===== src/rtl/seg7_monitor_if.sv =====
// Bus between the seg7 drive path and the seg7_monitor readback block.
// The master drives the segment lines; the slave (monitor) reports decoded results.
interface seg7_monitor_if;
  logic [6:0] seg7;
  logic [3:0] bin;
  logic       valid;
  logic       invalid;
  logic [1:0] dir;
  logic [7:0] step_err_cnt;

  modport master (output seg7, input bin, valid, invalid, dir, step_err_cnt);
  modport slave  (input seg7, output bin, valid, invalid, dir, step_err_cnt);
endinterface


===== src/rtl/seg7_monitor.sv =====
// Debounces a 7-segment bus, decodes it back to hex and classifies each new value.
// Define SEG7_MON_STATS_EN to build the saturating jump counter on step_err_cnt.
module seg7_monitor #(
  parameter int STABLE_CYCLES  = 4,
  parameter bit SEG_ACTIVE_LOW = 1'b0
) (
  input  logic         clk,
  input  logic         rst,
  seg7_monitor_if.slave bus
);

  typedef enum logic [1:0] {EMPTY, SETTLE, LOCKED} state_t;
  typedef enum logic [1:0] {
    DIR_NONE = 2'b00,
    DIR_UP   = 2'b01,
    DIR_DOWN = 2'b10,
    DIR_JUMP = 2'b11
  } dir_t;

  localparam logic [7:0] CNT_MAX = 8'(STABLE_CYCLES - 1);

  state_t     state, state_nxt;
  dir_t       dir_q, dir_new;
  logic [6:0] seg_in, s_q, last_pat;
  logic [7:0] cnt;
  logic [3:0] prev, bin_q, dec_val, prev_up, prev_dn;
  logic       valid_q, invalid_q, dec_ok, same, accept;

  function automatic logic [4:0] decode(input logic [6:0] p);
    case (p)
      7'h3F:   decode = {1'b1, 4'h0};
      7'h06:   decode = {1'b1, 4'h1};
      7'h5B:   decode = {1'b1, 4'h2};
      7'h4F:   decode = {1'b1, 4'h3};
      7'h66:   decode = {1'b1, 4'h4};
      7'h6D:   decode = {1'b1, 4'h5};
      7'h7D:   decode = {1'b1, 4'h6};
      7'h07:   decode = {1'b1, 4'h7};
      7'h7F:   decode = {1'b1, 4'h8};
      7'h6F:   decode = {1'b1, 4'h9};
      7'h77:   decode = {1'b1, 4'hA};
      7'h7C:   decode = {1'b1, 4'hB};
      7'h39:   decode = {1'b1, 4'hC};
      7'h5E:   decode = {1'b1, 4'hD};
      7'h79:   decode = {1'b1, 4'hE};
      7'h71:   decode = {1'b1, 4'hF};
      default: decode = 5'h00;
    endcase
  endfunction

  assign seg_in             = SEG_ACTIVE_LOW ? ~bus.seg7 : bus.seg7;
  assign same               = (seg_in == s_q);
  assign {dec_ok, dec_val}  = decode(s_q);
  assign prev_up            = prev + 4'd1;
  assign prev_dn            = prev - 4'd1;

  // Fires only on the edge the run length reaches STABLE_CYCLES, so a held pattern fires once.
  assign accept = same && (s_q != 7'h00) && (cnt == CNT_MAX - 8'd1) && (s_q != last_pat);

  always_comb begin
    // NOTE: every combinational output gets a default first so no latch is inferred.
    dir_new = DIR_JUMP;
    if (state == EMPTY)        dir_new = DIR_NONE;
    else if (dec_val == prev_up) dir_new = DIR_UP;
    else if (dec_val == prev_dn) dir_new = DIR_DOWN;
    else if (dec_val == prev)    dir_new = DIR_NONE;
  end

  always_comb begin
    state_nxt = state;
    unique case (state)
      EMPTY:   if (accept && dec_ok) state_nxt = LOCKED;
      LOCKED:  if (seg_in != last_pat) state_nxt = SETTLE;
      SETTLE:  if (accept || seg_in == last_pat) state_nxt = LOCKED;
      default: state_nxt = EMPTY;
    endcase
  end

  // NOTE: sequential state uses non-blocking assignments so every register sees pre-edge values.
  always_ff @(posedge clk or negedge rst) begin
    if (!rst) begin
      state     <= EMPTY;
      s_q       <= '0;
      cnt       <= '0;
      last_pat  <= '0;
      prev      <= '0;
      bin_q     <= '0;
      dir_q     <= DIR_NONE;
      valid_q   <= 1'b0;
      invalid_q <= 1'b0;
    end else begin
      state     <= state_nxt;
      s_q       <= seg_in;
      valid_q   <= 1'b0;
      invalid_q <= 1'b0;
      if (!same || seg_in == 7'h00) cnt <= '0;
      else if (cnt != CNT_MAX)      cnt <= cnt + 8'd1;
      if (accept) begin
        last_pat <= s_q;
        if (dec_ok) begin
          bin_q   <= dec_val;
          dir_q   <= dir_new;
          prev    <= dec_val;
          valid_q <= 1'b1;
        end else begin
          invalid_q <= 1'b1;
        end
      end
    end
  end

  assign bus.bin     = bin_q;
  assign bus.dir     = dir_q;
  assign bus.valid   = valid_q;
  assign bus.invalid = invalid_q;

`ifdef SEG7_MON_STATS_EN
  logic [7:0] err_q;

  always_ff @(posedge clk or negedge rst) begin
    if (!rst)                                                   err_q <= '0;
    else if (accept && dec_ok && dir_new == DIR_JUMP && err_q != 8'hFF) err_q <= err_q + 8'd1;
  end

  assign bus.step_err_cnt = err_q;
`else
  assign bus.step_err_cnt = 8'h00;
`endif

endmodule


===== src/flat_wrapper.sv =====
// flat-port wrapper written by rule: the top's interface ports become plain ports
module seg7_monitor_flat 
#(
  parameter int STABLE_CYCLES  = 4,
  parameter bit SEG_ACTIVE_LOW = 1'b0
)
  (clk, rst, bus_seg7, bus_bin, bus_valid, bus_invalid, bus_dir, bus_step_err_cnt);
  seg7_monitor_if bus_i ();
  input  logic clk;
  input  logic rst;
  input wire logic [$bits(bus_i.seg7)-1:0] bus_seg7;
  output wire logic [$bits(bus_i.bin)-1:0] bus_bin;
  output wire logic [$bits(bus_i.valid)-1:0] bus_valid;
  output wire logic [$bits(bus_i.invalid)-1:0] bus_invalid;
  output wire logic [$bits(bus_i.dir)-1:0] bus_dir;
  output wire logic [$bits(bus_i.step_err_cnt)-1:0] bus_step_err_cnt;
  assign bus_i.seg7 = bus_seg7;
  assign bus_bin = bus_i.bin;
  assign bus_valid = bus_i.valid;
  assign bus_invalid = bus_i.invalid;
  assign bus_dir = bus_i.dir;
  assign bus_step_err_cnt = bus_i.step_err_cnt;
  seg7_monitor #(.STABLE_CYCLES(STABLE_CYCLES), .SEG_ACTIVE_LOW(SEG_ACTIVE_LOW)) u_core (.clk(clk), .rst(rst), .bus(bus_i));
endmodule

===== config.mk =====
export PLATFORM = ihp-sg13g2
export DESIGN_NAME = seg7_monitor_flat
export DESIGN_NICKNAME = d
export VERILOG_FILES = /design/src/rtl/seg7_monitor_if.sv /design/src/rtl/seg7_monitor.sv /design/src/flat_wrapper.sv
export SDC_FILE = /design/constraint.sdc
export NUM_CORES = 1
export LEC_CHECK = 0
export BUFFER_PORTS_ARGS = -buffer_cell sg13g2_buf_2
export CAP_MARGIN = 40
export CORE_MARGIN = 20
export CORE_UTILIZATION = 65
export CTS_BUF_LIST = sg13g2_buf_4
export DETAILED_ROUTE_END_ITERATION = 6
export GPL_ROUTABILITY_DRIVEN = 0
export PLACE_DENSITY = 0.92
export SYNTH_ARGS = -nofsm -noshare
export SYNTH_HDL_FRONTEND = slang
export SYNTH_SLANG_ARGS = --single-unit

===== constraint.sdc =====
create_clock -name clk -period 2.25 [get_ports clk]
set_input_delay 0.225 -clock clk [delete_from_list [all_inputs] [get_ports clk]]
set_output_delay 0.225 -clock clk [all_outputs]
set_load 0.02 [all_outputs]

Word level (Yosys, flattened, before mapping)
Index checks and enable logic that the tools add are counted.

operators by class
  equality and inequality tests = 30
  reductions and logical operators = 13
  $add $sub $neg = 3
  mux-type cells = 15

operator list
  kind                 count
  $eq 7x7->1 const B   12
  $pmux 5 s16          1
  $mux 8               2
  $eq 7x3->1 const B   2
  $eq 7x6->1 const B   2
  $eq 7x7->1           2
  $mux 2               7
  $ne 7x7->1           2
  $eq 4x4->1           3
  $add 8x1->8 const B  1
  $eq 8x2->1 const B   1
  $ne 8x2->1 const B   1
  $logic_not 7->1      1
  $reduce_bool 7->1    1
  $pmux 2 s3           1
  $add 4x1->4 const B  1
  $logic_and 1x1->1    4
  $mux 1               4
  $ne 2x1->1 const B   2
  $sub 4x1->4 const B  1
  $reduce_and 3->1     1
  $eq 2x1->1 const B   1
  $eq 2x2->1 const B   1
  $logic_not 2->1      1
  other kinds (5)      6

storage, ports and cells
  output and inout port bits = 16
  input bits = 9
  logic and storage cells = 69
  register bits = 32

Logic depth before layout (Yosys ltp)
Gate-level depths: netlist (run 1).

  depth after elaboration = 7
  depth in mapped cells = 12
  gate-level depth less buffers = 8

Worst setup path after synthesis (run 1)
Ideal clock, no wire load.

  kind = reg2reg
  start = register u_core.s_q[2]
  end = register u_core.prev[1]
  path slack = 0.804 ns
  clock period less this slack = 1.446 ns
  stages on the path, launching flop included = 12
  setup time = 0.120 ns
  data arrival time = 1.326 ns
  data required time = 2.130 ns
  buffers on the path = 4
  cells stage by stage = dfrbpq_1 > buf_8 > xnor2_1 > nand4_1 > nor3_1 > o21ai_1 > buf_4 > or4_1 > buf_4 > or2_1 > buf_4 > mux2_1

on the way
  cells in the longest elaborated chain, start to end = 5
  elaborated cells between the ends (all ways) = 24
  classes of those cells = 18 x eq/ne; 1 x mux; 5 x reduce/logical

RTL lines
  item                                                 RTL line             RTL
  from (decl)                                          seg7_monitor.sv:24   logic [6:0] seg_in, s_q, last_pat;
  from (signal assigned)                               seg7_monitor.sv:93   s_q <= seg_in;
  branches (longest 5 deep; another with $pmux 5 s16)  --
  to (signal assigned)                                 seg7_monitor.sv:103  prev <= dec_val;
  to (decl)                                            seg7_monitor.sv:26   logic [3:0] prev, bin_q, dec_val, prev_up, prev_dn;

Several ways; the timed one is not identified.
A chain may end at the register's enable or synchronous reset.

Worst setup path in the final report (run 1)
  start = register u_core.s_q[5]
  end = register u_core.prev[3]

The elaborated chain is that of the path after synthesis.

==> results_dict.tcl, run 1 <==
set metrics [dict create \
    yosysTopAreaCellShare_pct 42.8 \
    tritoncts "done" \
    avgRoutedWirePerCell_um 23.7 \
    ff_latch_area_um2 1570 \
    ys_ff_latch 32 \
    fin_crit_sh_pct 78.5 \
    placementRows 19 \
    hold_depth 1 \
    route.vias.total 1666 \
    cp_max_fo 8 \
    rr_endpoint "u_core.prev[3]" \
    p_leak_nw 113 \
    drv_fanout 0 \
    cts_buffers 9 \
    synth_area_um2 3660 \
    antenna_left 0 \
    dpl.hpwl_um 4620 \
    grt_max_degree 9 \
    hp-start "bus_seg7[6]" \
    clock_latency_ns 0.23 \
    syn2layout_area_growth_pct 6.34 \
    setup_violations 0 \
    ff2ff_path_depth 9 \
    cts-resized-gates 0 \
    grt_use_metal2_pct 18.2 \
    hold_buffers 0 \
    nNetsFinal 268 \
    crit_type "register to register" \
    finalCriticalPeriod_ns 1.77 \
    p_sw_share_pct 16.7 \
    nFillCells 244 \
    dieWidth_um 115 \
    switchingPower_mw 0.193 \
    grt_pass1_wl_um 9730 \
    cts_setup_buffers 0 \
    finalPower_mw 1.15 \
    io_pins 25 \
    viasPerCell 6.48 \
    arrival_ns 1.87 \
    yosysUniqueCellTypes 30 \
    groute.usage.overall_pct 6.89 \
    htree_num_levels 3 \
    antenna_found_initial 0 \
    grt-ovfl-total 0 \
    start_util_pct 68.1 \
    drive_gt1_share_pct 9.73 \
    hold_path_end "u_core.s_q[6]" \
    antennaDiodeCount 0 \
    multi_input_area_um2 1820 \
    core-area_um2 5380 \
    synthCells 229 \
    clk_pin_slew_ns 0.04 \
    synth_top_area_cell "dfrbpq_1" \
    clock.fmax_mhz 566 \
    final_util_pct 72.4 \
    drt_iter0_markers 120 \
    pre_cts_slack_ns 0.504 \
    final_common_cell "dfrbpq_1" \
    r2r_start "u_core.s_q[5]" \
    yosys_warnings 1 \
    power_density_nw_per_um2 296 \
    final_cell_mix "32 x dfrbpq_1, 23 x nand2_1, 19 x buf_1" \
    die-area_um2 13200 \
    hold_viol 0 \
    wl_um 6100 \
    crit_path_end_kind "register" \
    clkPwrFrac_pct 24.2 \
    fin_setup_tns_ns 0 \
    synth_area_per_cell_um2 16.0 \
    status "finished, final reports clean" \
    grt_util_metal3_pct 10.1 \
    drc 0 \
    finalClockSkew_ns 0.00683 \
    cap_violations 0 \
    tapCellCount 0 \
    yosys-top-cells-area "dfrbpq_1 43%, mux2_1 6.4%, xnor2_1 6.3%" \
    final_max_slew_viol_count 0 \
    io_buffers 16 \
    cts_sinks 32 \
    reg2reg_slack_ns 0.48 \
    die_y_um 115 \
    slew_headroom_pct 86.8 \
    rsz0062_at_grt "no" \
    seqPwrFrac_pct 68.4 \
    cp.required_ns 2.35 \
    top_usage_layer "Metal2" \
    share_comb_of_total_power_pct 7.5 \
    power.internal_mw 0.960 \
    root_buffer "buf_4" \
    hold_class "input port to register" \
    grt_pass1_vias 1601 \
    ys_seq_area_share_pct 42.8 \
    worst_pin_slew_ns 0.330 \
    irDropWorstVdd_mv 3.51 \
    worst_slack_ns 0.483 \
    metal4_usage_pct 0.334 \
    dr.pass1.iters 4 \
    clk_path_buf_depth 2 \
    worstSetupStartpointType "register" \
]
-- metal layers --
| metal | routed length, um | vias up |
|---|---|---|
| Metal1 | - | 837 |
| Metal4 | 421 | 0 |
| Metal2 | 3040 | 742 |
| Metal5 | 0 | - |
| Metal3 | 2640 | 87 |
-- worst max path at each step --
stage	start	to	slack [ns]	depth (start not counted)
detailed placement	bus_seg7[0]	u_core.prev[3]	0.50	10
floorplan	u_core.s_q[2]	u_core.prev[1]	0.80	11
global route	u_core.s_q[3]	u_core.bus.dir[1]	0.34	9
finish	u_core.s_q[5]	u_core.prev[3]	0.48	9
global placement	bus_seg7[1]	u_core.prev[3]	0.59	10
CTS	u_core.s_q[5]	u_core.prev[3]	0.52	9
-- kinds of logic after synthesis --
family          share of synthesized area (%)
buf+inv                                  7.24
flops                                    42.8
other cells                             0.198
xor+xnor                                 12.7
mux                                      6.44
simple gates                             22.8
compound gates                           7.78
-- layout make-up --
cell class	count	share of cell area, %
Timing Repair Buffer	35	7.27
Multi-Input combinational cell	167	46.8
Clock buffer	9	3.36
Inverter	6	0.839
Sequential cell	32	40.3
Tie cell	8	1.49
-- critical path, stage by stage, from the launching register on --
cell,delay [ns]
dfrbpq_1,0.27
xnor2_1,0.14
nand4_1,0.17
nor3_1,0.15
o21ai_1,0.10
or4_1,0.22
buf_1,0.14
or2_1,0.14
buf_1,0.15
mux2_1,0.17
-- metrics by stage --
| stage | hold slack (ns) | std cells | area (um2) |
|---|---|---|---|
| global route | 0.0925 | 257 | 3890 |
| global placement | 0.275 | 248 | 3760 |
| floorplan | 0.257 | 236 | 3710 |
| finish | 0.117 | 257 | 3890 |
| detailed placement | 0.278 | 248 | 3760 |
| CTS | 0.107 | 257 | 3890 |
-- state kept, by name, summed over array words and instances, names as in the netlist --
signal,flops
u_core.prev,4
u_core.cnt,8
u_core.bus.valid,1
u_core.s_q,7
u_core.bus.invalid,1
u_core.state,2
u_core.bus.dir,2
u_core.last_pat,7
-- cell usage after synthesis --
cell type  number
nand3b_1        2
buf_4           3
mux2_1         13
or3_1           2
nand2b_1        5
and3_1          2
nand2_1        23
buf_8           2
buf_1          12
and4_1          1
xnor2_1        16
tielo           1
a21o_1          3
or4_1           4
nor3_1          5
dfrbpq_1       32
a21oi_1         8
nand3_1         9
nand4_1         5
o21ai_1        14
or2_1           3
inv_1           6
a221oi_1        1
buf_2           6
xor2_1         16
nor2_1         18
and2_1          3
nor2b_1         6
nor4_1          5
a22oi_1         3
-- power by group through the flow --
stage	clock (mW)	sequential, mW	combinational (mW)
floorplan	0	0.791	0.0673
global placement	0	0.795	0.0820
detailed placement	0	0.796	0.0843
CTS	0.285	0.788	0.0849
global route	0.306	0.789	0.0938
finish	0.278	0.788	0.0862
Note: power is estimated with default switching activity, not from simulation.
==> run 2: changes to the inputs <==
--- a/config.mk
+++ b/config.mk
@@ -5,14 +5,15 @@
 export SDC_FILE = /design/constraint.sdc
 export NUM_CORES = 1
 export LEC_CHECK = 0
+export ABC_AREA = 1
 export BUFFER_PORTS_ARGS = -buffer_cell sg13g2_buf_2
 export CAP_MARGIN = 40
 export CORE_MARGIN = 20
-export CORE_UTILIZATION = 65
+export CORE_UTILIZATION = 60
 export CTS_BUF_LIST = sg13g2_buf_4
 export DETAILED_ROUTE_END_ITERATION = 6
 export GPL_ROUTABILITY_DRIVEN = 0
-export PLACE_DENSITY = 0.92
+export PLACE_DENSITY = 0.86
 export SYNTH_ARGS = -nofsm -noshare
 export SYNTH_HDL_FRONTEND = slang
 export SYNTH_SLANG_ARGS = --single-unit
==> constraint.sdc (replaced) <==
create_clock -name clk -period 1.8 [get_ports clk]
set_input_delay 0.18 -clock clk [delete_from_list [all_inputs] [get_ports clk]]
set_output_delay 0.18 -clock clk [all_outputs]
set_load 0.02 [all_outputs]
==> run 2 against run 1 <==
Clock power rose by 21%. Clock skew fell by 0.0023 ns. Register-to-register slack got worse by 0.13 ns. Via count rose by 6.6%. Sequential cell count did not move. Synthesized cell count rose by 22%. Routed wire length rose by 1.1%. Clock-buffer cell count did not move.
==> results_dict.tcl, run 2 <==
set metrics [dict create \
    status "finished, final reports clean" \
    grt_max_degree 9 \
    hold_class "input port to register" \
    final_common_cell "nand2_1" \
    fin_crit_sh_pct 80.4 \
    synth_area_per_cell_um2 13.0 \
    dpl.hpwl_um 4980 \
    crit_path_end_kind "register" \
    wl_um 6160 \
    finalClockSkew_ns 0.00452 \
    worst_pin_slew_ns 0.239 \
    power_density_nw_per_um2 371 \
    grt-ovfl-total 0 \
    ys_ff_latch 32 \
    final_max_slew_viol_count 0 \
    cp_max_fo 6 \
    drv_fanout 0 \
    yosysMostFrequentCell "nand2_1" \
    hold_viol 0 \
    synthCells 280 \
    avgRoutedWirePerCell_um 19.9 \
    core-area_um2 5580 \
    cts_setup_buffers 0 \
    root_buffer "buf_4" \
    cts_sinks 32 \
    dr.pass1.iters 4 \
    yosysUniqueCellTypes 27 \
    ys.flop_type "dfrbpq_1" \
    topRoutingLayerUsed "Metal4" \
    synth_area_um2 3650 \
    dr_wl_metal3_um 2850 \
    reg2reg_slack_ns 0.35 \
    clk_path_buf_depth 2 \
    io_buffers 16 \
    clk_pin_slew_ns 0.04 \
    p_leak_nw 120 \
    antenna_left 0 \
    netlist_top_cells_count "72 x nand2_1, 36 x nor2_1, 32 x dfrbpq_1" \
    drc 0 \
    largest_reg_flops 8 \
    antenna_found_initial 0 \
    cts_buffers 9 \
    drt_iter0_markers 92 \
    holdWs_ns 0.0766 \
    tapCellCount 0 \
    grt_pass1_wl_um 10100 \
    setup_violations 0 \
    drive_gt1_share_pct 14.5 \
    viasPerCell 5.73 \
    worstSetupStartpointType "register" \
    clock.fmax_mhz 691 \
    rsz0062_at_grt "no" \
    yosys-top-cells-area "dfrbpq_1 43%, nand2_1 14%, nor2_1 7.2%" \
    syn2layout_area_growth_pct 8.49 \
    route.vias.total 1776 \
    synth_top_area_cell "dfrbpq_1" \
    fin_setup_tns_ns 0 \
    final_cell_mix "72 x nand2_1, 36 x nor2_1, 32 x dfrbpq_1" \
    groute.usage.overall_pct 6.53 \
    grt_pass1_vias 1755 \
    cp.required_ns 1.87 \
    yosys_warnings 1 \
    cap_violations 0 \
    irDropWorstVdd_mv 4.10 \
    io_pins 25 \
    hold_buffers 0 \
    start_util_pct 65.4 \
    placementRows 19 \
    antennaDiodeCount 0 \
    ys_seq_area_share_pct 42.9 \
    largest_register "u_core.cnt" \
    dieWidth_um 118 \
    nNetsFinal 321 \
    finalCriticalPeriod_ns 1.45 \
    largestRegisters "u_core.cnt: 8 flops, u_core.last_pat: 7 flops, u_core.s_q: 7 flops" \
    die-area_um2 13900 \
    cts-resized-gates 0 \
    wl_metal4_um 230 \
    die_y_um 118 \
    htree_num_levels 3 \
    clock_latency_ns 0.22 \
    arrival_ns 1.52 \
    crit_type "register to register" \
    yosysTopAreaCellShare_pct 42.9 \
    tritoncts "done" \
    slew_headroom_pct 90.5 \
    wl_metal2_um 3090 \
]
==> run 2: power breakdown <==
group | internal, mW | switching [mW] | total [mW]
clock | 0.182 | 0.153 | 0.336
sequential | 0.987 | 0.0215 | 1.01
combinational | 0.0515 | 0.0730 | 0.125
total | 1.22 | 0.248 | 1.47
==> run 2: worst max-delay path: stages (launching register included) <==
cell and delay [ns]:
dfrbpq_1 0.26, xnor2_1 0.13, nand3_1 0.14, nor3_2 0.14, nand3_1 0.09, nor2b_1 0.12
inv_1 0.14, buf_1 0.15, o21ai_1 0.13
==> run 2: path summary, 6_finish.rpt <==
kind                                      end          start  cells past startpoint
max reg2reg                u_core.last_pat[3]  u_core.s_q[2]                      8
min reg2reg                     u_core.cnt[0]  u_core.cnt[0]                      1
max in group asynchronous  u_core.bus.invalid            rst                      3
max                        u_core.last_pat[3]  u_core.s_q[2]                      8
min in group asynchronous       u_core.cnt[7]            rst                      1
min                             u_core.s_q[6]    bus_seg7[6]                      1
==> run 2: final cells by class <==
type	count	area, um2
Fill cell	276	1620
Clock buffer	9	131
Tie cell	8	58.1
Multi-Input combinational cell	205	1820
Inverter	33	192
Sequential cell	32	1570
Timing Repair Buffer	23	196
==> run 2: through the flow <==
step           instance area, um2  std cells  power, mW  worst slack (ns)  util [%]
4_1_cts                      3960        310       1.47             0.359      71.0
2_1_floorplan                3700        287       1.10             0.603         -
6_report                     3960        310       1.47             0.353      71.0
3_3_place_gp                 3830        301       1.14             0.339      68.6
3_5_place_dp                 3830        301       1.14             0.375      68.6
5_1_grt                      3960        310       1.52             0.165      71.0
==> run 2: cells by family (layout without fill, tap and decap cells) <==
family | Yosys count | after routing | synth area share (%)
mux | 1 | 1 | 0.497
xor+xnor | 17 | 17 | 6.76
flops | 32 | 32 | 42.9
other cells | 1 | 8 | 0.199
simple gates | 166 | 166 | 37.3
buf+inv | 42 | 65 | 7.10
compound gates | 21 | 21 | 5.22
==> run 2: routing by layer <==
layer / vias to the layer above / global-route usage [%]
Metal5: - / 0
Metal4: 0 / 0.0341
Metal3: 40 / 10.9
Metal2: 782 / 15.8
Metal1: 954 / -
==> run 3: changes to the inputs <==
--- a/config.mk
+++ b/config.mk
@@ -9,11 +9,11 @@
 export BUFFER_PORTS_ARGS = -buffer_cell sg13g2_buf_2
 export CAP_MARGIN = 40
 export CORE_MARGIN = 20
-export CORE_UTILIZATION = 60
+export CORE_UTILIZATION = 54
 export CTS_BUF_LIST = sg13g2_buf_4
 export DETAILED_ROUTE_END_ITERATION = 6
 export GPL_ROUTABILITY_DRIVEN = 0
-export PLACE_DENSITY = 0.86
+export PLACE_DENSITY = 0.82
 export SYNTH_ARGS = -nofsm -noshare
 export SYNTH_HDL_FRONTEND = slang
 export SYNTH_SLANG_ARGS = --single-unit
==> constraint.sdc (replaced) <==
create_clock -name clk -period 1.26 [get_ports clk]
set_input_delay 0.126 -clock clk [delete_from_list [all_inputs] [get_ports clk]]
set_output_delay 0.126 -clock clk [all_outputs]
set_load 0.02 [all_outputs]
==> run 3 against run 2 <==
The flow now finishes with violations (setup timing). Clock skew barely moved. Utilization fell by 1.2 points. Sequential share of layout area fell by 4.8 points. Sequential cell count did not move. Hold slack got worse by 0.053 ns. Highest routed layer unchanged. First-iteration DRC count rose by 16%. Largest cell class unchanged.
==> results_dict.tcl, run 3 (synthesis gave the netlist of run 2 again) <==
set metrics [dict create \
    grt_max_degree 9 \
    io_pins 25 \
    hold_class "input port to register" \
    dr.pass1.iters 4 \
    fin_setup_tns_ns -0.781 \
    largestRegisters "u_core.cnt: 8 flops, u_core.last_pat: 7 flops, u_core.s_q: 7 flops" \
    worst_pin_slew_ns 0.253 \
    clock.fmax_mhz 749 \
    dp_cells 335 \
    worst_slack_ns -0.0742 \
    cts_sinks 32 \
    slew_headroom_pct 89.9 \
    avgRoutedWirePerCell_um 19.2 \
    rr_endpoint "u_core.last_pat[2]" \
    finalCriticalPeriod_ns 1.33 \
    clk_pin_slew_ns 0.04 \
    clk_path_buf_depth 2 \
    root_buffer "buf_4" \
    route.vias.total 1919 \
    status "complete, but fails checks" \
    finalClockSkew_ns 0.00486 \
    grt_pass1_vias 1933 \
    cap_violations 0 \
    final_common_cell "nand2_1" \
    final_max_slew_viol_count 0 \
    tritoncts "done" \
    htree_num_levels 3 \
    core-area_um2 6520 \
    r2r_start "u_core.s_q[2]" \
    wl_um 6950 \
    antenna_left 0 \
    largest_register "u_core.cnt" \
    largest_reg_flops 8 \
    groute.usage.overall_pct 6.76 \
    power_density_nw_per_um2 474 \
    cp.required_ns 1.35 \
    arrival_ns 1.43 \
    p_sw_share_pct 17.7 \
    seqPwrFrac_pct 67.0 \
    holdWs_ns 0.0239 \
    cts_buffers 9 \
    viasPerCell 5.32 \
    dpl.hpwl_um 5240 \
    power.internal_mw 1.77 \
    final_cell_mix "59 x nand2_1, 49 x buf_1, 27 x nor2_1" \
    grt-ovfl-total 0 \
    final_util_pct 69.7 \
    placementRows 21 \
    cp_max_fo 6 \
    ff2ff_path_depth 9 \
    fin_crit_sh_pct 106 \
    antenna_found_initial 0 \
    worstSetupStartpoint "u_core.s_q[2]" \
    crit_path_end_kind "register" \
    drv_fanout 0 \
    syn2layout_area_growth_pct 24.4 \
    failed_checks "setup timing" \
    clock_latency_ns 0.22 \
    switchingPower_mw 0.381 \
    clkPwrFrac_pct 23.0 \
    grt_pass1_wl_um 10800 \
    tapCellCount 0 \
    worstSetupEndpoint "u_core.last_pat[2]" \
    setup_violations 15 \
    dr_wl_metal3_um 2910 \
    wl_metal2_um 3840 \
    rsz0062_at_grt "yes" \
    die-area_um2 14900 \
    die_y_um 122 \
    crit_type "register to register" \
    start_util_pct 56.1 \
    irDropWorstVdd_mv 5.42 \
    drt_iter0_markers 107 \
    hold_viol 0 \
    finalPower_mw 2.15 \
    instances_no_fill 361 \
    reg2reg_slack_ns -0.07 \
    worstSetupStartpointType "register" \
    nNetsFinal 372 \
    drive_gt1_share_pct 24.7 \
    drc 0 \
    wl_metal4_um 197 \
    io_buffers 16 \
    antennaDiodeCount 0 \
    p_leak_nw 146 \
    share_comb_of_total_power_pct 10.0 \
    dieWidth_um 122 \
]
## run 3: cell count changes in the layout (fill, tap and decap cells not counted), moves of 3 or more
cell and change:
nor3_1 -3, nand2_1 -13, nand2_2 +13, dlygate4sd3_1 +4, dfrbpq_2 +7, inv_1 -3, nor2_1 -9, buf_2 +3
buf_1 +42, dfrbpq_1 -7, nor2_2 +9, nor3_2 +3
## run 3: area by class of cell
type / instances / area (um2)
Fill cell: 340 / 1970
Inverter: 33 / 205
Sequential cell: 32 / 1580
Tie cell: 8 / 58.1
Multi-Input combinational cell: 205 / 1940
Clock buffer: 9 / 131
Timing Repair Buffer: 74 / 631
## run 3: per-layer routing
layer / vias up / track usage, % / part of all wire (%)
Metal1: 1055 / - / -
Metal2: 828 / 17.0 / 55
Metal3: 36 / 10.8 / 42
Metal4: 0 / 0 / 2.8
Metal5: - / 0 / 0
## run 3: power groups by stage
stage | clock network (mW) | registers (mW) | logic, mW
2_1_floorplan | 0 | 1.45 | 0.127
3_3_place_gp | 0 | 1.45 | 0.187
3_5_place_dp | 0 | 1.45 | 0.192
4_1_cts | 0.507 | 1.44 | 0.196
5_1_grt | 0.544 | 1.45 | 0.239
6_report | 0.495 | 1.44 | 0.216
## run 3: critical path, stage by stage (launching register included)
cell and delay [ns]:
dfrbpq_2 0.22, xnor2_1 0.11, nand3_1 0.11, nor3_2 0.15, nand3_1 0.17, nor2b_2 0.10, buf_1 0.12, inv_4 0.05
buf_2 0.09, o21ai_1 0.09
## run 3: worst min path at each step
stage | from | to | slack, ns | depth (start not counted)
finish | bus_seg7[4] | u_core.s_q[4] | 0.02 | 1
global placement | bus_seg7[0] | u_core.s_q[0] | 0.25 | 1
global route | bus_seg7[3] | u_core.s_q[3] | 0.003 | 1
floorplan | bus_seg7[0] | u_core.s_q[0] | 0.16 | 0
CTS | bus_seg7[6] | u_core.s_q[6] | 0.001 | 1
detailed placement | bus_seg7[6] | u_core.s_q[6] | 0.24 | 1
## run 3: metrics by stage
step	setup slack, ns	cell area (um2)
4_1_cts	-0.0331	4310
2_1_floorplan	0.0628	3700
3_3_place_gp	-0.0997	4090
6_report	-0.0742	4540
5_1_grt	-0.181	4540
3_5_place_dp	-0.112	4090
## run 3: what timing repair did
action / CTS / global route
hold buffers: 0 / 4
endpoints found under the setup margin: 12 / 25
pin swaps: 10 / 20
hold endpoints to repair: 0 / 4
gates resized for setup: 16 / 27
setup buffers: 7 / 8
